===== src/rtl/spi_time_receiver.sv =====
// rtl/spi_time_receiver.sv - SPI time-set receiver with local 1 Hz timekeeping for the clock face
module spi_time_receiver #(
  parameter int          CLK_HZ      = 40_000_000,
  parameter int          TIMEOUT_CYC = 4096,
  parameter logic [7:0]  SYNC_BYTE   = 8'hA5
) (
  input  logic       clk,
  input  logic       reset_b,
  input  logic       sclk,
  input  logic       sdi,
  output logic [5:0] second,
  output logic [5:0] minute,
  output logic [5:0] hour,
  output logic       frame_ok,
  output logic       frame_err,
  output logic       synced
);

  localparam int PW = $clog2(CLK_HZ);
  localparam int IW = $clog2(TIMEOUT_CYC + 1);
  localparam logic [PW-1:0] PRESC_MAX = PW'(CLK_HZ - 1);
  localparam logic [IW-1:0] IDLE_MAX  = IW'(TIMEOUT_CYC);
  localparam logic [IW-1:0] IDLE_LAST = IW'(TIMEOUT_CYC - 1);

  logic          sclk_meta, sclk_sync, sclk_prev;
  logic          sdi_meta, sdi_sync;
  logic [31:0]   shift_q;
  logic [4:0]    bitcnt;
  logic [IW-1:0] idle;
  logic          check_pend;
  logic [PW-1:0] presc;
  logic [4:0]    hh;
  logic [5:0]    mm, ss;

  logic          rise, timeout, frame_valid, load, presc_wrap;
  logic [7:0]    f_hdr, f_hh, f_mm, f_ss;
  logic [4:0]    hh12;
  logic [5:0]    hour_calc;

  assign rise       = sclk_sync & ~sclk_prev;
  // Fires once, on the cycle the idle counter would step onto its saturation value.
  assign timeout    = !rise && (idle == IDLE_LAST);
  assign f_hdr      = shift_q[31:24];
  assign f_hh       = shift_q[23:16];
  assign f_mm       = shift_q[15:8];
  assign f_ss       = shift_q[7:0];
  assign frame_valid = (f_hdr == SYNC_BYTE) && (f_hh <= 8'd23) &&
                       (f_mm <= 8'd59) && (f_ss <= 8'd59);
  assign load       = check_pend && frame_valid;
  assign presc_wrap = (presc == PRESC_MAX);
  assign hh12       = (hh >= 5'd12) ? hh - 5'd12 : hh;
  assign hour_calc  = 6'(hh12) * 6'd5 + mm / 6'd12;

  always_ff @(posedge clk) begin
    if (!reset_b) begin
      sclk_meta <= 1'b0;
      sclk_sync <= 1'b0;
      sclk_prev <= 1'b0;
      sdi_meta  <= 1'b0;
      sdi_sync  <= 1'b0;
    end else begin
      sclk_meta <= sclk;
      sclk_sync <= sclk_meta;
      sclk_prev <= sclk_sync;
      sdi_meta  <= sdi;
      sdi_sync  <= sdi_meta;
    end
  end

  always_ff @(posedge clk) begin
    if (!reset_b) begin
      shift_q    <= '0;
      bitcnt     <= '0;
      idle       <= '0;
      check_pend <= 1'b0;
    end else begin
      check_pend <= rise && (bitcnt == 5'd31);
      if (rise) begin
        shift_q <= {shift_q[30:0], sdi_sync};
        bitcnt  <= bitcnt + 5'd1;
        idle    <= '0;
      end else begin
        if (idle != IDLE_MAX) idle <= idle + 1'b1;
        if (timeout) bitcnt <= '0;
      end
    end
  end

  always_ff @(posedge clk) begin
    if (!reset_b) begin
      frame_ok  <= 1'b0;
      frame_err <= 1'b0;
      synced    <= 1'b0;
    end else begin
      frame_ok  <= load;
      frame_err <= (check_pend && !frame_valid) || (timeout && bitcnt != 5'd0);
      if (load) synced <= 1'b1;
    end
  end

  // A load on the same cycle as a prescaler wrap swallows the increment.
  always_ff @(posedge clk) begin
    if (!reset_b) begin
      presc <= '0;
      hh    <= '0;
      mm    <= '0;
      ss    <= '0;
    end else if (load) begin
      presc <= '0;
      hh    <= f_hh[4:0];
      mm    <= f_mm[5:0];
      ss    <= f_ss[5:0];
    end else if (presc_wrap) begin
      presc <= '0;
      if (ss == 6'd59) begin
        ss <= '0;
        if (mm == 6'd59) begin
          mm <= '0;
          hh <= (hh == 5'd23) ? 5'd0 : hh + 5'd1;
        end else begin
          mm <= mm + 6'd1;
        end
      end else begin
        ss <= ss + 6'd1;
      end
    end else begin
      presc <= presc + 1'b1;
    end
  end

  always_ff @(posedge clk) begin
    if (!reset_b) begin
      second <= '0;
      minute <= '0;
      hour   <= '0;
    end else begin
      second <= ss;
      minute <= mm;
      hour   <= hour_calc;
    end
  end

endmodule


===== config.mk =====
export PLATFORM = asap7
export DESIGN_NAME = spi_time_receiver
export DESIGN_NICKNAME = d
export VERILOG_FILES = /design/src/rtl/spi_time_receiver.sv
export SDC_FILE = /design/constraint.sdc
export NUM_CORES = 1
export LEC_CHECK = 0
export ABC_AREA = 0
export BUFFER_PORTS_ARGS = -buffer_cell BUFx2_ASAP7_75t_R
export CAP_MARGIN = 20
export CORE_AREA = 1 1 17.3 17.5
export CORNER = BC
export DETAILED_ROUTE_END_ITERATION = 10
export DIE_AREA = 0 0 18.3 18.5
export HOLD_SLACK_MARGIN = 8.0
export PLACE_DENSITY = 0.52
export SLEW_MARGIN = 0
export SYNTH_ARGS = -nofsm -noshare
export SYNTH_HDL_FRONTEND = slang
export SYNTH_SLANG_ARGS = --single-unit

===== constraint.sdc =====
# times in ps, capacitances in fF
create_clock -name clk -period 340 [get_ports clk]
set_clock_uncertainty 15 [all_clocks]
set_input_delay 34 -clock clk [delete_from_list [all_inputs] [get_ports clk]]
set_output_delay 34 -clock clk [all_outputs]
set_load 1 [all_outputs]

==> impl_metrics.ini, run 1 <==
[sta]
period_needed_ps = 301.2
timing.fmax_ghz = 3.320
timing.setup.tns_ps = 0
rsz0062_at_grt = no
drv_slew = 0
holdWs_ps = 15.39
period_share = 0.8860
hold_viol_final = 0
slew_headroom = 0.6112
setup_violations = 0
worst_pin_slew_ps = 124.4

[synthesis]
ys_types = 40
syn_nets = 570
ys_warn_count = 1
synth_area_um2 = 77.81
synth_xor_area_frac = 0.04947
syn-instance-count = 564
synth_comb_area_leader = simple AND/OR/NAND/NOR gates
avgSynthCellArea_um2 = 0.1380
synth_fa_ha_area_frac = 0.008619
synth_area_leaders = DFFHQNx1 45%, OAI22x1 5.4%, AND3x1 4.3%
netlist.top_cell.by_area = DFFHQNx1
ys_seq_elements = 120
synthSimpleGateAreaFrac = 0.2563
synth_compound_area_frac = 0.1752
synth.top_cell.area_share = 0.4497
ys_seq_area_frac = 0.4497

[pwr]
seqPwrFrac = 0.422
netSwitchingFraction = 0.2144
power_frac_comb = 0.025
power.static_leakage_nw = 56.17
vdd_drop_max_v = 0.004767
p_int_mw = 1.009
switchingPower_uw = 275.4
power.total_mw = 1.284
clkPwrFrac = 0.553
powerDensity_nw_per_um2 = 14490

[placement]
dpl-instance-area_um2 = 81.79
dp_hpwl_um = 895.6
portBuffers = 24
place_congestion = 0.5251

[clock_tree]
ctsResizeCount = 0
cts_buffers = 17
clock_sinks = 120
cts_setup_buffers = 0
clkLatencyLatePin_ps = 62
cts_hold_buffers = 10
clk_path_buf_depth = 2
root_buffer = BUFx4
ctsHtreeMaxLevel = 4
clk_pin_slew_ps = 12
cts_tree = done

[floorplan]
rows = 60
initial_core_util = 0.2955
dieArea_um2 = 338.6
coreArea_um2 = 263.3
dieWidth_um = 18.30
ios = 25
die-height_um = 18.50

[outcome]
outcome = completed

[critical_path]
worst-setup-path-type = flip-flop to flip-flop
r2r_slack_ps = 39
r2r-start = hh[4]$_SDFFE_PN0P_
crit_path_end_kind = flip-flop
worstPathMaxFanout = 8
crit_required_ps = 377
timing.rr.end = hour[5]$_SDFF_PN0_
critPathArrivalTime_ps = 338
start_kind = flip-flop
ff2ff_path_depth = 10

[detailed_routing]
wire_per_inst_um = 1.745
ant_nets = 0
drtPass1Iterations = 4
drt_iter0_drc = 107
num_vias = 4798
vias_per_cell = 6.582
post-route-drc-count = 0
drt_wl_total_um = 1272

[global_route]
overflow = 0
grt_max_degree = 41
grt_pass1_wl_um = 2135
track_usage = 0.04723
grt_pass1_vias = 4609

[cells_and_area]
nets = 602
fin_util = 0.3366
diodes = 0
synthToLayoutAreaGrowth_pct = 13.90
design_area_um2 = 88.63
drive_above_1_share = 0.3136

[min_path]
min_from = sdi_meta$_SDFF_PN0_
min_path_cells = 1
hold_class = flip-flop to flip-flop
hold_end = sdi_sync$_SDFF_PN0_

[run]
maxCapViolations = 0
-- registers in the layout (all words and copies together), names as in the netlist, 5 cells and up --
name	cells
hh	5
ss	6
shift_q	32
idle	13
mm	6
minute	6
presc	26
second	6
hour	6
bitcnt	5
-- cell type report --
type | instances | area (um^2)
fillers | 1192 | 174.7
multi-input cells | 356 | 38.10
flip-flops and latches | 120 | 34.99
clock buffers | 23 | 5.263
well taps | 120 | 3.499
repair buffers | 42 | 3.353
inverters | 59 | 2.581
clock inverters | 9 | 0.8456
-- stage by stage --
step                      setup WS [ps]  instances
final                             38.76        729
after global routing              32.78        729
after CTS                         42.39        729
after detailed placement          38.49        687
after global placement            43.36        687
after floorplan                   50.42        564
-- how the worst max path moves through the flow --
stage	start	to	slack, ps	cells after the start
after global placement	hh[4]$_SDFFE_PN0P_	hour[5]$_SDFF_PN0_	43	10
after CTS	hh[4]$_SDFFE_PN0P_	hour[5]$_SDFF_PN0_	42	10
after detailed placement	hh[4]$_SDFFE_PN0P_	hour[5]$_SDFF_PN0_	38	10
after global routing	hh[4]$_SDFFE_PN0P_	hour[5]$_SDFF_PN0_	33	10
final	hh[4]$_SDFFE_PN0P_	hour[5]$_SDFF_PN0_	39	10
after floorplan	hh[4]$_SDFFE_PN0P_	hour[5]$_SDFF_PN0_	50	10
-- synth_stat cells (all sizes together) --
cell type	instances
XNOR2	13
OR3	37
MAJ	2
OR5	5
AO22	1
NOR3	1
OA211	11
AND2	31
AO31	1
AO32	10
OR4	16
NAND3	1
AO21	15
FA	2
DFFHQN	120
XOR2	11
NAND2	31
OR2	17
INV	59
OAI22	29
OAI21	19
OA31	1
OA21	21
AOI211	2
AOI21	3
AND5	4
AND4	11
BUF	29
NOR2	22
AND3	39
-- critical path, stage by stage (launching register included) --
cell and delay [ps]:
DFFHQNx1 53, INVx1 24, OR3x1 29, OA21x2 19, XNOR2x2 24, XOR2x2 22
FAx1 29, OA21x2 22, OA31x2 19, XNOR2x2 20, AND2x2 14
-- metal layers --
layer | part of all wire | wire, um | global-route usage | vias to the layer above
M3 | 0.51 | 647 | 0.09542 | 135
M7 | 0 | 0 | 0 | -
M6 | 0 | 0 | 0 | 0
M4 | 0.046 | 58 | 0.01346 | 34
M1 | - | - | - | 2014
M5 | 0.026 | 33 | 0.01787 | 0
M2 | 0.42 | 532 | 0.1038 | 2615
-- power groups by stage --
stage	Clock (mW)	Sequential (mW)	Combinational, mW
after global routing	0.737	0.542	0.0332
after CTS	0.719	0.542	0.0320
after detailed placement	0	0.558	0.0295
after floorplan	0	0.558	0.0271
after global placement	0	0.558	0.0293
final	0.711	0.542	0.0316
-- placed cells by master (no fill, tap or decap), types with 16 or more instances in the layout --
| cell type | n |
|---|---|
| OR3x1 | 33 |
| DFFHQNx1 | 120 |
| INVx1 | 59 |
| BUFx2 | 34 |
| BUFx10 | 16 |
| OA21x2 | 21 |
| NOR2x1 | 22 |
| AND2x2 | 30 |
| AND3x1 | 38 |
| OAI21x1 | 19 |
| OAI22x1 | 29 |
| NAND2x1 | 31 |
-- kinds of logic after synthesis --
logic type / count (synthesis)
xor gates and xnor gates: 24
AOI/OAI and AO/OA: 113
DFF: 120
and+or+nand+nor: 215
buffers and inverters: 88
adders and majority gates: 4
Note: power is estimated with default switching activity, not from simulation.
==> inputs of run 2 (changes only) <==
--- a/config.mk
+++ b/config.mk
@@ -8,12 +8,14 @@
 export ABC_AREA = 0
 export BUFFER_PORTS_ARGS = -buffer_cell BUFx2_ASAP7_75t_R
 export CAP_MARGIN = 20
+export CELL_PAD_IN_SITES_DETAIL_PLACEMENT = 2
+export CELL_PAD_IN_SITES_GLOBAL_PLACEMENT = 2
 export CORE_AREA = 1 1 17.3 17.5
 export CORNER = BC
 export DETAILED_ROUTE_END_ITERATION = 10
 export DIE_AREA = 0 0 18.3 18.5
 export HOLD_SLACK_MARGIN = 8.0
-export PLACE_DENSITY = 0.52
+export PLACE_DENSITY = 0.67
 export SLEW_MARGIN = 0
 export SYNTH_ARGS = -nofsm -noshare
 export SYNTH_HDL_FRONTEND = slang
==> run 2 against run 1 <==
Net effect:
- combinational power about the same
- clock-buffer cell count unchanged
- utilization down 0.055 points
- final cell count up 0.41%
- fmax up 0.27%
- critical endpoint unchanged
==> impl_metrics.ini, run 2 (synthesis gave the netlist of run 1 again) <==
[placement]
portBuffers = 24
dp_hpwl_um = 978.5
place_congestion = 0.5434
detailedPlace.worstSlack_ps = 35.31

[global_route]
overflow = 0
grt_max_degree = 32
grt_pass1_wl_um = 2352
grt_pass1_vias = 4922
track_usage = 0.05224

[min_path]
hold_end = sclk_meta$_SDFF_PN0_
hold_class = input pin to flip-flop
min_from = reset_b
min_path_cells = 5

[detailed_routing]
wl_m4_um = 46
dr_wl_m3_um = 714
m2_length_um = 615
top_layer = M5
drt_wl_total_um = 1400
drtPass1Iterations = 3
wire_per_inst_um = 1.913
post-route-drc-count = 0
drt_iter0_drc = 115
ant_nets = 0
num_vias = 4835
vias_per_cell = 6.605

[floorplan]
ios = 25
dieArea_um2 = 338.6
initial_core_util = 0.2955
die-height_um = 18.50
rows = 60
coreArea_um2 = 263.3
dieWidth_um = 18.30

[critical_path]
worst-path-buf-inv = 1
crit_slowest_cell = DFFHQNx1
timing.rr.end = hour[5]$_SDFF_PN0_
worst-setup-path-type = flip-flop to flip-flop
worst-path-stages = 10
r2r-start = hh[4]$_SDFFE_PN0P_
max_stage_delay_ps = 53
start_kind = flip-flop
r2r_slack_ps = 40
crit_path_end_kind = flip-flop
cp_cell_sequence = INVx1 -> OR3x1 -> OA21x2 -> XNOR2x2 -> XOR2x2 -> FAx1 -> OA21x2 -> OA31x2 -> XNOR2x2 -> AND2x2
worstPathMaxFanout = 8
ff2ff_path_depth = 10
critPathArrivalTime_ps = 338
cpLargestDelayFamily = XOR/XNOR gates
crit_required_ps = 378

[pwr]
powerDensity_nw_per_um2 = 14300
power.static_leakage_nw = 55.93
vdd_drop_max_v = 0.004343

[clock_tree]
clkLatencyLatePin_ps = 62
cts_buffers = 17
cts_hold_buffers = 12
ctsResizeCount = 0
clk_path_buf_depth = 2
clock_sinks = 120
cts_tree = done
root_buffer = BUFx4
cts_setup_buffers = 0
clk_pin_slew_ps = 12
ctsHtreeMaxLevel = 4

[outcome]
outcome = completed

[sta]
slew_headroom = 0.6536
final.setup.worst_slack_ps = 39.59
period_share = 0.8836
rsz0062_at_grt = no
hold_viol_final = 0
timing.fmax_ghz = 3.329
setup_violations = 0
timing.setup.tns_ps = 0
drv_slew = 0
worst_pin_slew_ps = 110.9
period_needed_ps = 300.4

[cells_and_area]
largest_register_ffs = 32
drive_above_1_share = 0.3170
diodes = 0
regMostFlops = shift_q
layout_common_cells = 120 x DFFHQNx1, 59 x INVx1, 38 x AND3x1
synthToLayoutAreaGrowth_pct = 13.72
largestRegisters = shift_q x32, presc x26, idle x13
nets = 605
final_common_cell = DFFHQNx1

[run]
maxCapViolations = 0
run 2: how the worst max path moves through the flow:
stage               slack (ps)                from                  to
CTS                         39  hh[4]$_SDFFE_PN0P_  hour[5]$_SDFF_PN0_
floorplan                   50  hh[4]$_SDFFE_PN0P_  hour[5]$_SDFF_PN0_
global route                29  hh[4]$_SDFFE_PN0P_  hour[5]$_SDFF_PN0_
detailed placement          35  hh[4]$_SDFFE_PN0P_  hour[5]$_SDFF_PN0_
finish                      40  hh[4]$_SDFFE_PN0P_  hour[5]$_SDFF_PN0_
global placement            43  hh[4]$_SDFFE_PN0P_  hour[5]$_SDFF_PN0_
run 2: worst register-to-register path, stage by stage, from the launching register on:
cell and delay (ps):
DFFHQNx1 53, INVx1 24, OR3x1 30, OA21x2 19, XNOR2x2 24, XOR2x2 22, FAx1 29, OA21x2 23
OA31x2 19, XNOR2x2 20, AND2x2 14
run 2: report_power, final:
| group | internal (mW) | switching, mW | total [mW] |
|---|---|---|---|
| logic | 0.0121 | 0.0195 | 0.0316 |
| clock network | 0.437 | 0.254 | 0.692 |
| registers | 0.537 | 0.00461 | 0.542 |
| total | 0.987 | 0.278 | 1.27 |
run 2: through the flow:
step	power [mW]	cells	util	hold WS (ps)	instance area, um^2
2_1_floorplan	0.5846	564	-	16.85	77.81
3_3_place_gp	0.5869	688	0.3103	17.34	81.71
3_5_place_dp	0.5876	688	0.3103	17.58	81.71
4_1_cts	1.275	732	0.3360	14.93	88.49
5_1_grt	1.292	732	0.3360	14.67	88.49
6_report	1.265	732	0.3360	15.43	88.49
run 2: metal layers:
metal  global-route usage  vias up
M1                      -     2020
M2                 0.1159     2683
M3                 0.1083      110
M4                0.01814       22
M5                0.01131        0
M6                      0        0
M7                      0        -
run 2: area by class of cell:
class,instances,area [um^2]
clock inverters,9,0.8894
well taps,120,3.499
inverters,59,2.581
multi-input cells,356,38.10
repair buffers,45,3.412
fillers,1370,174.8
clock buffers,23,5.016
flip-flops and latches,120,34.99
==> inputs of run 3 (changes only) <==
--- a/config.mk
+++ b/config.mk
@@ -10,12 +10,12 @@
 export CAP_MARGIN = 20
 export CELL_PAD_IN_SITES_DETAIL_PLACEMENT = 2
 export CELL_PAD_IN_SITES_GLOBAL_PLACEMENT = 2
-export CORE_AREA = 1 1 17.3 17.5
+export CORE_AREA = 0.5 0.5 14.3 14.5
 export CORNER = BC
 export DETAILED_ROUTE_END_ITERATION = 10
-export DIE_AREA = 0 0 18.3 18.5
+export DIE_AREA = 0 0 14.8 15
 export HOLD_SLACK_MARGIN = 8.0
-export PLACE_DENSITY = 0.67
+export PLACE_DENSITY = 0.86
 export SLEW_MARGIN = 0
 export SYNTH_ARGS = -nofsm -noshare
 export SYNTH_HDL_FRONTEND = slang
==> run 3 against run 2 <==
Net effect:
- first-iteration DRC count down 35%
- clock-buffer cell count unchanged
- non-clock buffer count stayed put
- setup slack worse by 1.8 ps
- total power fell by 7.2%
- utilization is 12 points higher
- combinational power fell by 2%
- largest power group unchanged
- highest routed layer unchanged
==> impl_metrics.ini, run 3 (synthesis gave the netlist of run 1 again) <==
[outcome]
outcome = completed

[pwr]
power.total_mw = 1.174
vdd_drop_max_v = 0.003521
powerDensity_nw_per_um2 = 13490
power.static_leakage_nw = 55.01

[clock_tree]
clock_sinks = 120
cts_tree = done
clk_path_buf_depth = 2
clk_pin_slew_ps = 11
ctsHtreeMaxLevel = 4
root_buffer = BUFx4
cts_buffers = 17
clkLatencyLatePin_ps = 61

[placement]
detailedPlace.worstSlack_ps = 35.52
place_congestion = 0.5236
portBuffers = 24
dp_hpwl_um = 969.7

[sta]
period_needed_ps = 302.2
period_share = 0.8889
hold_viol_final = 0
worst_pin_slew_ps = 108.7
timing.setup.tns_ps = 0
setup_violations = 0
final.setup.worst_slack_ps = 37.78
holdWs_ps = 15.00
slew_headroom = 0.6604
drv_slew = 0
rsz0062_at_grt = no
timing.fmax_ghz = 3.309

[global_route]
track_usage = 0.07912
grt_pass1_vias = 4985
grt_pass1_wl_um = 2298
grt_max_degree = 33
overflow = 0

[detailed_routing]
vias_per_cell = 6.875
ant_nets = 0
num_vias = 4888
drt_wl_total_um = 1374
wl_m4_um = 59
drtPass1Iterations = 2
drt_iter0_drc = 75
wire_per_inst_um = 1.932
post-route-drc-count = 0
m2_length_um = 583
dr_wl_m3_um = 703

[run]
maxCapViolations = 0

[min_path]
hold_class = flip-flop to flip-flop

[cells_and_area]
nFillCells = 1110
layout_common_cells = 120 x DFFHQNx1, 59 x INVx1, 38 x AND3x1
nets = 605
multiInputGateArea_um2 = 38.10
seq_area_um2 = 34.99
final_common_cell = DFFHQNx1
largestRegisters = shift_q x32, presc x26, idle x13
diodes = 0
largest_register_ffs = 32
synthToLayoutAreaGrowth_pct = 11.90
drive_above_1_share = 0.3136
regMostFlops = shift_q

[critical_path]
crit_required_ps = 377
crit_path_end_kind = flip-flop
critPathArrivalTime_ps = 339
r2r_slack_ps = 38
start_kind = flip-flop
worst-setup-path-type = flip-flop to flip-flop
worstPathMaxFanout = 8

[floorplan]
coreArea_um2 = 188.9
ios = 25
dieArea_um2 = 222.0
dieWidth_um = 14.80
initial_core_util = 0.4120
rows = 51
die-height_um = 15
-- run 3: cell count changes in the layout (fill, tap and decap cells not counted), sizes merged --
cell,delta
INV,-3
-- run 3: per-layer routing --
| metal | global-route usage | vias to the layer above | part of all wire |
|---|---|---|---|
| M7 | 0 | - | 0 |
| M6 | 0 | 0 | 0 |
| M5 | 0.02321 | 0 | 0.020 |
| M4 | 0.02633 | 40 | 0.043 |
| M3 | 0.1622 | 96 | 0.51 |
| M2 | 0.1735 | 2735 | 0.42 |
| M1 | - | 2017 | - |
-- run 3: worst paths after layout --
kind	from	endpoint	cells past startpoint
max	hh[4]$_SDFFE_PN0P_	hour[5]$_SDFF_PN0_	10
min	sdi_sync$_SDFF_PN0_	shift_q[0]$_SDFFE_PN0P_	1
max reg2reg	hh[4]$_SDFFE_PN0P_	hour[5]$_SDFF_PN0_	10
min reg2reg	sdi_sync$_SDFF_PN0_	shift_q[0]$_SDFFE_PN0P_	1
-- run 3: area by class of cell --
class                      count  area share
clock buffer                  23     0.05258
tap                          102     0.03416
timing repair buffer          45     0.03918
inverter                      59     0.02964
sequential                   120      0.4019
multi-input combinational    356      0.4375
clock inverter                 6    0.005023
-- run 3: power by group --
group	internal (mW)	total [mW]	switching, mW
combinational	0.0121	0.0311	0.0190
sequential	0.538	0.543	0.00456
clock	0.382	0.601	0.219
-- run 3: critical path, cell delays in order, from the launching register on --
cell	delay, ps
DFFHQNx1	53
INVx1	23
OR3x1	29
OA21x2	20
XNOR2x2	24
XOR2x2	22
FAx1	30
OA21x2	23
OA31x2	19
XNOR2x2	20
AND2x2	14
-- run 3: per-stage QoR --
stage | cell area [um^2] | util | cells
finish | 87.07 | 0.4610 | 711
global route | 87.07 | 0.4610 | 711
CTS | 87.07 | 0.4610 | 711
detailed placement | 81.18 | 0.4298 | 670
global placement | 81.18 | 0.4298 | 670
floorplan | 77.81 | - | 564
-- run 3: what timing repair did --
item                       CTS  global route
setup endpoints to repair    0             0
setup buffers                0             0
hold endpoints to repair    11             0
hold buffers                12             0
resized for setup            0             0
